===== src/rtl/pcie_wr_combiner.sv =====
// Combines dword writes into qword writes for a byte-enabled RAM.
// Holds one partial qword and emits it when full, displaced, flushed or idle too long.
module pcie_wr_combiner #(
   parameter int ADDR_NBITS = 5,
   parameter int TIMEOUT    = 16
) (
   input  logic                  clk_in,
   input  logic                  reset_in,
   input  logic                  dwValid_in,
   output logic                  dwReady_out,
   input  logic [ADDR_NBITS:0]   dwAddr_in,
   input  logic [31:0]           dwData_in,
   input  logic [3:0]            dwByteEn_in,
   input  logic                  flush_in,
   output logic                  writeEnable_out,
   output logic [7:0]            spanEnables_out,
   output logic [ADDR_NBITS-1:0] writeAddr_out,
   output logic [63:0]           writeData_out,
   output logic                  busy_out
);

   localparam logic [7:0] TIMEOUT_LAST = 8'(TIMEOUT - 1);

   logic                  hold_valid_r, hold_valid_s;
   logic [ADDR_NBITS-1:0] hold_addr_r, hold_addr_s;
   logic [63:0]           hold_data_r, hold_data_s;
   logic [7:0]            hold_be_r, hold_be_s;
   logic [7:0]            timer_r, timer_s;
   logic                  pend_r, pend_s;
   logic                  ready_r;
   logic                  we_r;
   logic [7:0]            span_r;
   logic [ADDR_NBITS-1:0] waddr_r;
   logic [63:0]           wdata_r;

   logic                  accept_s, discard_s, take_s, same_s;
   logic [ADDR_NBITS-1:0] new_addr_s;
   logic [7:0]            new_be_s, merge_be_s;
   logic [63:0]           new_data_s, merge_data_s;
   logic                  emit_s;
   logic [ADDR_NBITS-1:0] emit_addr_s;
   logic [63:0]           emit_data_s;
   logic [7:0]            emit_be_s;

   // Lane placement of the offered dword and byte-wise merge with the hold
   always_comb begin
      accept_s   = dwValid_in & ready_r;
      discard_s  = accept_s & (dwByteEn_in == 4'h0);
      take_s     = accept_s & ~discard_s;
      new_addr_s = dwAddr_in[ADDR_NBITS:1];
      same_s     = hold_valid_r & (hold_addr_r == new_addr_s);
      if (dwAddr_in[0]) begin
         new_be_s   = {dwByteEn_in, 4'h0};
         new_data_s = {dwData_in, 32'h0};
      end else begin
         new_be_s   = {4'h0, dwByteEn_in};
         new_data_s = {32'h0, dwData_in};
      end
      merge_be_s = hold_be_r | new_be_s;
      for (int i = 0; i < 8; i++) begin
         merge_data_s[8*i +: 8] = new_be_s[i] ? new_data_s[8*i +: 8] : hold_data_r[8*i +: 8];
      end
   end

   // Hold/timer next state and emission decision
   always_comb begin
      hold_valid_s = hold_valid_r;
      hold_addr_s  = hold_addr_r;
      hold_data_s  = hold_data_r;
      hold_be_s    = hold_be_r;
      timer_s      = timer_r;
      pend_s       = 1'b0;
      emit_s       = 1'b0;
      emit_addr_s  = hold_addr_r;
      emit_data_s  = hold_data_r;
      emit_be_s    = hold_be_r;
      if (pend_r) begin
         // ready is low here, so no dword can arrive alongside the deferred emit
         emit_s       = 1'b1;
         hold_valid_s = 1'b0;
         timer_s      = 8'h00;
      end else if (take_s) begin
         timer_s = 8'h00;
         if (same_s) begin
            if ((merge_be_s == 8'hFF) || flush_in) begin
               emit_s       = 1'b1;
               emit_data_s  = merge_data_s;
               emit_be_s    = merge_be_s;
               hold_valid_s = 1'b0;
            end else begin
               hold_data_s = merge_data_s;
               hold_be_s   = merge_be_s;
            end
         end else begin
            hold_addr_s  = new_addr_s;
            hold_data_s  = new_data_s;
            hold_be_s    = new_be_s;
            if (hold_valid_r) begin
               emit_s       = 1'b1;
               hold_valid_s = 1'b1;
               pend_s       = flush_in;
            end else begin
               emit_s       = flush_in;
               emit_addr_s  = new_addr_s;
               emit_data_s  = new_data_s;
               emit_be_s    = new_be_s;
               hold_valid_s = ~flush_in;
            end
         end
      end else if (hold_valid_r) begin
         if (flush_in || (!discard_s && (timer_r == TIMEOUT_LAST))) begin
            emit_s       = 1'b1;
            hold_valid_s = 1'b0;
            timer_s      = 8'h00;
         end else if (discard_s) begin
            timer_s = timer_r;
         end else begin
            timer_s = timer_r + 8'h01;
         end
      end else begin
         timer_s = 8'h00;
      end
   end

   // State and registered write port
   always_ff @(posedge clk_in or posedge reset_in) begin
      if (reset_in) begin
         hold_valid_r <= 1'b0;
         hold_addr_r  <= '0;
         hold_data_r  <= 64'h0;
         hold_be_r    <= 8'h00;
         timer_r      <= 8'h00;
         pend_r       <= 1'b0;
         ready_r      <= 1'b0;
         we_r         <= 1'b0;
         span_r       <= 8'h00;
         waddr_r      <= '0;
         wdata_r      <= 64'h0;
      end else begin
         hold_valid_r <= hold_valid_s;
         hold_addr_r  <= hold_addr_s;
         hold_data_r  <= hold_data_s;
         hold_be_r    <= hold_be_s;
         timer_r      <= timer_s;
         pend_r       <= pend_s;
         ready_r      <= ~pend_s;
         we_r         <= emit_s;
         span_r       <= emit_s ? emit_be_s : 8'h00;
         if (emit_s) begin
            waddr_r <= emit_addr_s;
            wdata_r <= emit_data_s;
         end else begin
            waddr_r <= waddr_r;
            wdata_r <= wdata_r;
         end
      end
   end

   assign dwReady_out     = ready_r;
   assign writeEnable_out = we_r;
   assign spanEnables_out = span_r;
   assign writeAddr_out   = waddr_r;
   assign writeData_out   = wdata_r;
   assign busy_out        = hold_valid_r | pend_r;

endmodule


===== config.mk =====
export PLATFORM = asap7
export DESIGN_NAME = pcie_wr_combiner
export DESIGN_NICKNAME = d
export VERILOG_FILES = /design/src/rtl/pcie_wr_combiner.sv
export SDC_FILE = /design/constraint.sdc
export NUM_CORES = 1
export LEC_CHECK = 0
export ABC_AREA = 1
export BUFFER_PORTS_ARGS = -buffer_cell BUFx2_ASAP7_75t_R
export CAP_MARGIN = 40
export CORE_ASPECT_RATIO = 2
export CORE_UTILIZATION = 35
export CORNER = TC
export DETAILED_ROUTE_END_ITERATION = 7
export RECOVER_POWER = 100
export SKIP_CTS_REPAIR_TIMING = 1
export SLEW_MARGIN = 30
export SYNTH_ARGS = -nofsm -noshare
export SYNTH_HDL_FRONTEND = slang
export SYNTH_SLANG_ARGS = --single-unit

===== constraint.sdc =====
# times in ps, capacitances in fF
create_clock -name clk_in -period 700 [get_ports clk_in]
set_input_delay 175 -clock clk_in [delete_from_list [all_inputs] [get_ports clk_in]]
set_output_delay 175 -clock clk_in [all_outputs]
set_load 3 [all_outputs]

==> results of run 1 <==
-- cell usage in the layout (no fill, tap or decap), drive strengths merged --
cell	Yosys	layout
INV	186	192
NAND2	279	279
AOI21	19	19
OR3	1	1
AO21	204	204
OA21	22	22
DFFASRHQN	166	166
XOR2	3	3
AOI22	1	1
OAI21	228	228
AOI211	7	7
NAND3	3	3
NOR2	147	147
OA211	1	1
AND2	70	70
AO221	1	1
OR4	1	1
BUF	103	170
NOR3	4	4
XNOR2	2	2
AO32	3	3
TIEHI	1	166
OAI22	5	5
AND3	76	76
-- synth_stat cells, types with 2 or more instances --
cell,instances
NAND2x1,275
OAI21x1,228
AO21x1,187
INVx1,175
DFFASRHQNx1,166
NOR2x1,147
AND3x1,75
AND2x2,70
BUFx2,56
BUFx3,30
OA21x2,22
AOI21x1,19
AO21x2,17
BUFx4f,8
AOI211x1,7
INVx2,7
BUFx12f,6
OAI22x1,5
NAND2x2,4
AO32x1,3
NAND3x1,3
NOR3x1,3
XOR2x2,3
BUFx6f,2
INVx3,2
INVx5,2
XNOR2x2,2
-- power breakdown --
part / switching (uW) / internal [uW]
Combinational: 309 / 186
Clock: 122 / 190
Sequential: 27.1 / 309
Total: 459 / 685
-- worst paths after layout --
check	from	depth (start not counted)	end
max reg2reg	dwReady_out	9	writeData_out[33]
min	writeAddr_out[0]	1	writeAddr_out[0]
max in group asynchronous	reset_in	3	writeData_out[39]
min in group asynchronous	reset_in	2	writeData_out[2]
max	dwByteEn_in[0]	9	writeData_out[33]
min reg2reg	writeAddr_out[0]	1	writeAddr_out[0]
-- worst max-delay path: stages --
cell	delay (ps)
BUFx2	44
NOR2x1	24
NAND2x1	32
AND3x1	105
INVx1	66
AOI21x1	44
BUFx24	40
AND3x1	54
OAI21x1	10
-- logic make-up after synthesis --
family | after synthesis | share of synthesized area [%]
AOI/OAI and AO/OA | 491 | 28.0
xor gates and xnor gates | 5 | 0.432
buffers and inverters | 289 | 9.72
DFF | 166 | 33.9
other | 1 | 0.0236
and+or+nand+nor | 581 | 27.9
-- registers in the layout, indices dropped and copies added (netlist names) --
name and cells:
hold_data_r 64, writeData_out 64, hold_be_r 8, spanEnables_out 8, timer_r 8, hold_addr_r 5
writeAddr_out 5, dwReady_out 1, hold_valid_r 1, pend_r 1, writeEnable_out 1
-- metal layers --
metal	up-vias	GRT usage (%)
M1	5204	-
M2	7724	20.8
M3	712	17.4
M4	39	2.08
M5	0	1.35
M6	0	0
M7	-	0
-- per-stage QoR --
stage | hold WS (ps) | total power, uW | cell area [um^2]
finish | 56.7 | 1140 | 209
global route | 57.7 | 1190 | 209
CTS | 56.9 | 1150 | 209
detailed placement | 56.9 | 838 | 203
global placement | 56.9 | 832 | 202
floorplan | 54.7 | 747 | 193
-- cell type report --
type | instances | share of cell area, %
repair buffers | 146 | 5.95
clock buffers | 24 | 3.01
tie cells | 166 | 3.47
inverters | 186 | 4.02
well taps | 240 | 3.35
clock inverters | 6 | 0.244
multi-input cells | 1077 | 49.9
flip-flops and latches | 166 | 30.1
==> results by group, run 1 <==
Run status
  – Outcome: finished, violations left
  – Failing checks: capacitance limit, slew limit

Final layout
  – Register area: 62.9 um^2
  – Area occupied by multi-input gates: 104 um^2
  – Area delta synth->final: 12.7%
  – Final Non-Filler Cells: 2,011
  – Final design utilization: 39.8%
  – Fraction of layout cells with a size suffix above 1: 17.1%
  – Ant. Diodes: 0
  – Net count, final: 1,806
  – Filler cells: 2,691

Floorplan
  – Core area: 525 um^2
  – Initial core utilization: 35.3%
  – IO Pins: 126
  – Die height: 34.6 um
  – Num rows: 120
  – Die area: 632 um^2
  – Die span in x: 18.3 um

Drt
  – DR iter-0 viols: 269
  – WL M2: 1790 um
  – Top Metal Used: M5
  – WL M3: 2210 um
  – DRT antenna net count: 0
  – Drt via density: 6.80
  – Via Count: 13,700
  – Final wirelength: 4450 um
  – WL/cell: 2.21 um
  – Drt first pass iters: 4
  – DRC violations left: 0
  – M4 wire length: 395 um

Min path
  – Hold crit path type: flip-flop to flip-flop

Logic synthesis
  – Synth Instances: 1,533
  – Share of the synthesized area in the top cell type: 33.9%
  – Synth area leader: DFFASRHQNx1
  – Synth area leaders: DFFASRHQNx1 34%, OAI21x1 14%, NAND2x1 13%, AO21x1 8.8%, NOR2x1 6.9%
  – Mean Syn Cell Area: 0.121 um^2
  – Cell variety after synth: 36
  – FF+latch count, synth: 166
  – Post-synth ARST share: 100%
  – Total number of yosys warnings: 1
  – Synthesized area: 185 um^2
  – Seq/Total Area, Yosys: 33.9%
  – Synth Flop Type: DFFASRHQNx1

Setup path
  – Worst setup SP type: primary input
  – Data required, critical path: 766 ps
  – CP arrival: 673 ps
  – Crit Path Class: primary input to flip-flop
  – Worst R2R Setup Slack: 194 ps
  – Peak fanout along the critical path: 110
  – Worst setup EP type: flip-flop

Global routing
  – Total track usage: 8.54%
  – First-pass GRT wire length: 6870 um
  – Largest net degree at the start of global routing: 115
  – Grt total ovfl: 0
  – Vias in the first global route: 12,000

Placed design
  – DP Worst Slack: 110 ps
  – Hpwl dp: 2960 um
  – Port buffer count: 125
  – Cell Count Post-Placement: 1,980
  – Routability Congestion: 0.535

STA
  – Unrepaired setup endpoints after global routing: no
  – Period utilization: 86.7%
  – Clock period minus worst slack: 607 ps
  – Final setup viols: 0
  – Count of pins over their slew limit: 54
  – Worst-Margin Slew: 496 ps
  – Clock skew: 6.62 ps
  – Hold Violations, Final: 0
  – PnR worst setup slack: 93.3 ps
  – Max transition margin: -55.1%
  – Post-Route Setup TNS: 0 ps
  – Achievable Freq: 1.65 GHz

Clocking
  – CTS tree: built
  – Clock transition at path regs: 13 ps
  – Htree depth: 4
  – CTS Buf Count: 17
  – Root Driver: BUFx8
  – Clk sinks: 166
  – Skew-Pair Late Insertion Delay: 80 ps
  – Max Root-Sink Buffers: 2

Power
  – Static Leak: 0.146 uW
  – Power Density: 5470 nW/um^2
  – Max VDD drop: 2.46 mV

Job
  – Max_cap viols: 1
Note: power is estimated with default switching activity, not from simulation.
==> inputs of run 2 (changes only) <==
--- a/config.mk
+++ b/config.mk
@@ -8,7 +8,6 @@
 export ABC_AREA = 1
 export BUFFER_PORTS_ARGS = -buffer_cell BUFx2_ASAP7_75t_R
 export CAP_MARGIN = 40
-export CORE_ASPECT_RATIO = 2
 export CORE_UTILIZATION = 35
 export CORNER = TC
 export DETAILED_ROUTE_END_ITERATION = 7
==> results by group, run 2 (synthesis results as in run 1) <==
Run status
  – Outcome: finished, violations left
  – Failing checks: capacitance limit, slew limit

STA
  – Achievable Freq: 1.71 GHz (+3.9%)
  – Post-Route Setup TNS: 0 ps (unchanged)
  – Period utilization: 83.4% (-3.2 points)
  – Hold slack: 56.9 ps (+0.174 ps)
  – Clock period minus worst slack: 584 ps (-22.6 ps)
  – Worst-Margin Slew: 566 ps (+69.9 ps)
  – Max transition margin: -77.0% (-22 points)
  – Unrepaired setup endpoints after global routing: no
  – Final setup viols: 0 (unchanged)
  – Count of pins over their slew limit: 169 (+210%)
  – Clock skew: 8.55 ps (+1.92 ps)
  – Hold Violations, Final: 0 (unchanged)

Clocking
  – Clock transition at path regs: 13 ps (about the same)
  – Skew-Pair Late Insertion Delay: 83 ps (+3 ps)
  – CTS Buf Count: 17 (unchanged)
  – Max Root-Sink Buffers: 2 (unchanged)
  – Htree depth: 4 (unchanged)
  – CTS tree: built
  – Clk sinks: 166 (unchanged)
  – Root Driver: BUFx8

Drt
  – DR iter-0 viols: 296 (+10%)
  – Final wirelength: 4610 um (+3.6%)
  – Drt first pass iters: 4 (unchanged)
  – Via Count: 14,000 (+2.3%)
  – DRC violations left: 0 (unchanged)
  – Drt via density: 7.21 (+5.9%)
  – DRT antenna net count: 0 (unchanged)
  – WL/cell: 2.37 um (+7.2%)

Final layout
  – Net count, final: 1,808 (+0.11%)
  – Commonest non-fill, non-tap cell in the layout: NAND2x1
  – Commonest non-fill, non-tap cells in the layout: 278 x NAND2x1, 228 x OAI21x1, 187 x AO21x1, 176 x INVx1
  – Area delta synth->final: 12.5%
  – Fraction of layout cells with a size suffix above 1: 17.3% (+0.19 points)
  – Ant. Diodes: 0 (unchanged)
  – Final design utilization: 40.1% (+0.26 points)

Global routing
  – M3 Use GR: 17.7% (+0.29 points)
  – First-pass GRT wire length: 7020 um (+2.2%)
  – M2 usage: 21.8% (+1.0 points)
  – Total track usage: 9.08% (+0.54 points)
  – Largest net degree at the start of global routing: 146 (+27%)
  – Grt total ovfl: 0 (unchanged)
  – Most Crowded Layer GR: M2
  – Grt M4 use: 2.56% (+0.48 points)
  – Vias in the first global route: 12,700 (+5.6%)

Setup path
  – Crit-path slowest cell: BUFx2
  – CP arrival: 638 ps (-35 ps)
  – Peak fanout along the critical path: 28 (-75%)
  – Crit Path Class: primary input to flip-flop
  – Critical-path cell list: BUFx2, NAND2x1, AOI22x1, NAND2x1, OAI21x1, NOR2x1, OAI21x1, BUFx2, BUFx24, OAI21x1, OAI21x1
  – Worst setup SP type: primary input
  – Reg2reg path depth: 9 (unchanged)
  – CP most frequent cell: OAI21x1
  – Slowest stage delay, CP: 98 ps (-7 ps)
  – Worst setup EP type: flip-flop
  – Data required, critical path: 754 ps (-12 ps)

Power
  – Register share of total power: 28.6% (-0.7 points)
  – Static Leak: 0.150 uW (+3.1%)
  – P_sw: 468 uW (+2.1%)
  – Clk pwr share: 28.6% (+1.3 points)
  – Power Density: 5590 nW/um^2 (+2.2%)
  – Int Pwr: 699 uW (+2.0%)
  – Combinational power share: 42.7% (-0.6 points)
  – Max VDD drop: 1.80 mV (-27%)
  – Sw Ratio: 40.1% (about the same)

Placed design
  – Hpwl dp: 3040 um (+2.6%)
  – Port buffer count: 125 (unchanged)
  – Routability Congestion: 0.537 (+0.45%)

Floorplan
  – Num rows: 84 (-30%)
  – Die height: 25.0 um (-28%)
  – Initial core utilization: 35.6% (+0.30 points)
  – Die area: 626 um^2 (-0.89%)
  – IO Pins: 126 (unchanged)
  – Die span in x: 25.0 um (+37%)
  – Core area: 521 um^2 (-0.83%)

Job
  – Max_cap viols: 2 (+1)

Min path
  – Worst Hold Depth: 1 (unchanged)
  – Hold crit path type: flip-flop to flip-flop
## run 2: power by group through the flow
stage / registers, uW / clock network [uW] / logic [uW]
detailed placement: 339 / 0 / 502
global route: 337 / 349 / 527
CTS: 334 / 338 / 504
global placement: 339 / 0 / 495
finish: 334 / 334 / 499
floorplan: 337 / 0 / 410
## run 2: worst paths after layout
| check | from | endpoint | slack [ps] |
|---|---|---|---|
| setup / recovery | dwAddr_in[0] | writeData_out[15] | 116 |
| hold / removal | writeAddr_out[1] | writeAddr_out[1] | 57 |
| setup reg to reg | dwReady_out | writeData_out[12] | 208 |
| hold reg to reg | writeAddr_out[1] | writeAddr_out[1] | 57 |
| max in group asynchronous | reset_in | writeData_out[15] | 136 |
| min in group asynchronous | reset_in | writeAddr_out[0] | 240 |
## run 2: stage by stage
| stage | instance area (um^2) | instances | total power [uW] | worst slack, ps |
|---|---|---|---|---|
| after floorplan | 193 | 1698 | 747 | 73.0 |
| after global placement | 199 | 1904 | 834 | 116 |
| after detailed placement | 201 | 1909 | 841 | 114 |
| after CTS | 208 | 1941 | 1180 | 199 |
| after global routing | 209 | 1943 | 1210 | 102 |
| final | 209 | 1943 | 1170 | 116 |
## run 2: final cells by class
| cell class | count | area [um^2] |
|---|---|---|
| clock buffer | 24 | 6.65 |
| clock inverter | 8 | 0.889 |
| fill | 2625 | 312 |
| inverter | 186 | 8.43 |
| multi-input combinational | 1077 | 104 |
| sequential | 166 | 62.9 |
| tap | 168 | 4.90 |
| tie | 166 | 7.26 |
| timing repair buffer | 148 | 13.5 |
## run 2: worst max-delay path, delay by kind of cell
kind	cells	cell delay (ps)
AO/OA/AOI/OAI	5	114
AND/OR/NAND/NOR	3	98
buffers and inverters	3	214
## run 2: metal layers
metal | wire [um] | up-vias
M1 | - | 5210
M2 | 1840 | 7943
M3 | 2210 | 750
M4 | 439 | 97
M5 | 125 | 0
M6 | 0 | 0
M7 | 0 | -
==> inputs of run 3 (changes only) <==
==> constraint.sdc (replaced) <==
# times in ps, capacitances in fF
create_clock -name clk_in -period 498 [get_ports clk_in]
set_input_delay 124.5 -clock clk_in [delete_from_list [all_inputs] [get_ports clk_in]]
set_output_delay 124.5 -clock clk_in [all_outputs]
set_load 3 [all_outputs]
==> results by group, run 3 (synthesis results as in run 1) <==
Power
  – Register share of total power: 28.9% (+0.3 points)
  – Static Leak: 0.149 uW (-1.0%)
  – P_sw: 671 uW (+43%)
  – Clk pwr share: 27.6% (-1.0 points)
  – Int Pwr: 953 uW (+36%)
  – Sw Ratio: 41.3% (+1.2 points)
  – Power Total: 1620 uW (+39%)
  – Power Density: 7760 nW/um^2 (+39%)
  – Max VDD drop: 2.58 mV (+44%)
  – Combinational power share: 43.5% (+0.8 points)

Placed design
  – Hpwl dp: 3230 um (+6.4%)
  – DP Worst Slack: 62.3 ps (-51.7 ps)
  – Routability Congestion: 0.550 (+2.4%)
  – Port buffer count: 125 (unchanged)

Setup path
  – Worst setup SP type: flip-flop
  – Worst setup EP type: flip-flop
  – CP most frequent cell: BUFx2
  – Crit Path Class: flip-flop to flip-flop
  – Data required, critical path: 571 ps (-183 ps)
  – CP arrival: 509 ps (-129 ps)
  – Crit-path slowest cell: BUFx2
  – Slowest stage delay, CP: 80 ps (-18 ps)
  – Critical-path cell list: BUFx2, NOR3x1, BUFx6f, BUFx2, NAND2x1, AND3x1, OAI21x1
  – Peak fanout along the critical path: 30 (+7.1%)

Global routing
  – Vias in the first global route: 12,800 (+0.98%)
  – M3 Use GR: 17.6% (-0.034 points)
  – First-pass GRT wire length: 7150 um (+1.8%)
  – Largest net degree at the start of global routing: 87 (-40%)
  – Grt M4 use: 2.95% (+0.39 points)
  – Most Crowded Layer GR: M2
  – M2 usage: 22.7% (+0.88 points)
  – Total track usage: 9.24% (+0.16 points)
  – Grt total ovfl: 0 (unchanged)

STA
  – Hold Violations, Final: 0 (unchanged)
  – Period utilization: 87.6%
  – Final setup viols: 0 (unchanged)
  – Max transition margin: 23.0% (+100 points)
  – Clock period minus worst slack: 436 ps
  – Clock skew: 8.64 ps (+0.0976 ps)
  – Worst-Margin Slew: 246 ps (-320 ps)
  – PnR worst setup slack: 62.0 ps (-53.9 ps)
  – Count of pins over their slew limit: 0 (-100%)
  – Unrepaired setup endpoints after global routing: no
  – Post-Route Setup TNS: 0 ps (unchanged)
  – Achievable Freq: 2.29 GHz

Floorplan
  – Die height: 25.0 um (unchanged)
  – Die area: 626 um^2 (unchanged)
  – IO Pins: 126 (unchanged)
  – Core area: 521 um^2 (unchanged)
  – Num rows: 84 (unchanged)
  – Initial core utilization: 35.6% (unchanged)
  – Die span in x: 25.0 um (unchanged)

Drt
  – DR iter-0 viols: 287 (-3.0%)
  – WL M2: 1880 um (+2.6%)
  – Final wirelength: 4690 um (+1.8%)
  – M4 wire length: 492 um (+12%)
  – Drt first pass iters: 4 (unchanged)
  – Via Count: 14,200 (+1.1%)
  – DRT antenna net count: 0 (unchanged)
  – Drt via density: 7.18 (-0.29%)
  – DRC violations left: 0 (unchanged)
  – WL M3: 2210 um (about the same)
  – WL/cell: 2.38 um (+0.45%)

Final layout
  – Fraction of layout cells with a size suffix above 1: 18.6% (+1.3 points)
  – Area delta synth->final: 12.9%
  – Filler cells: 2,687 (+2.4%)
  – Ant. Diodes: 0 (unchanged)
  – Register area: 62.9 um^2 (unchanged)
  – Net count, final: 1,835 (+1.5%)
  – Area occupied by multi-input gates: 104 um^2 (about the same)
  – Commonest non-fill, non-tap cell in the layout: NAND2x1
  – Commonest non-fill, non-tap cells in the layout: 276 x NAND2x1, 228 x OAI21x1, 187 x AO21x1, 177 x INVx1

Clocking
  – CTS Buf Count: 17 (unchanged)
  – Root Driver: BUFx8
  – Clock transition at path regs: 14 ps (about the same)
  – Max Root-Sink Buffers: 2 (unchanged)
  – Htree depth: 4 (unchanged)
  – Clk sinks: 166 (unchanged)
  – Skew-Pair Late Insertion Delay: 84 ps (about the same)
  – CTS tree: built

Job
  – Max_cap viols: 0 (-2)

Run status
  – Outcome: complete, no violations

Min path
  – Hold crit path type: primary input to async pin
run 3: cell types whose count changed in the layout (fill, tap and decap cells not counted), moves of 2 or more:
cell,change
BUFx16f,-2
BUFx2,+15
BUFx24,-3
BUFx3,+13
BUFx6f,+4
BUFx8,-3
INVx4,-2
INVx5,+2
INVx6,+3
NAND2x1,-2
NAND2x2,+2
run 3: cell type report:
class / instances / area share, %
multi-input cells: 1077 / 49.8
clock buffers: 20 / 2.76
tie cells: 166 / 3.47
flip-flops and latches: 166 / 30.1
well taps: 168 / 2.34
inverters: 186 / 4.02
repair buffers: 175 / 6.91
clock inverters: 12 / 0.641
run 3: critical path: cells and delay by family, from the launching register on:
family	cells	cell delay [ps]
buffers and inverters	3	187
AND/OR/NAND/NOR	3	138
flip-flops	1	68
AO/OA/AOI/OAI	1	10
run 3: power by group through the flow:
| stage | Combinational [uW] | Sequential (uW) | Clock (uW) |
|---|---|---|---|
| 6_report | 707 | 469 | 449 |
| 5_1_grt | 746 | 473 | 468 |
| 4_1_cts | 717 | 469 | 454 |
| 3_5_place_dp | 714 | 476 | 0 |
| 3_3_place_gp | 709 | 475 | 0 |
| 2_1_floorplan | 577 | 473 | 0 |
run 3: stage by stage:
step	hold WS, ps	utilization, %	instance area (um^2)	cells
finish	53.1	40.2	209	1970
global route	48.7	40.2	209	1970
CTS	56.8	40.4	210	1968
detailed placement	56.9	39.0	203	1936
global placement	56.6	39.0	203	1936
floorplan	54.7	-	193	1698
run 3: layer usage:
| layer | part of all wire (%) | vias to the layer above |
|---|---|---|
| M1 | - | 5265 |
| M2 | 40 | 8015 |
| M3 | 47 | 785 |
| M4 | 10 | 88 |
| M5 | 2.3 | 0 |
| M6 | 0 | 0 |
| M7 | 0 | - |
run 3: final timing paths:
| kind | from | endpoint | slack, ps | depth (start not counted) |
|---|---|---|---|---|
| hold reg to reg | writeAddr_out[0] | writeAddr_out[0] | 57 | 1 |
| setup reg to reg | hold_valid_r | writeData_out[46] | 62 | 7 |
| setup / recovery | hold_valid_r | writeData_out[46] | 62 | 7 |
| max in group asynchronous | reset_in | writeData_out[11] | 174 | 4 |
| hold / removal | reset_in | writeData_out[61] | 53 | 2 |
| min in group clk_in | writeAddr_out[0] | writeAddr_out[0] | 57 | 1 |
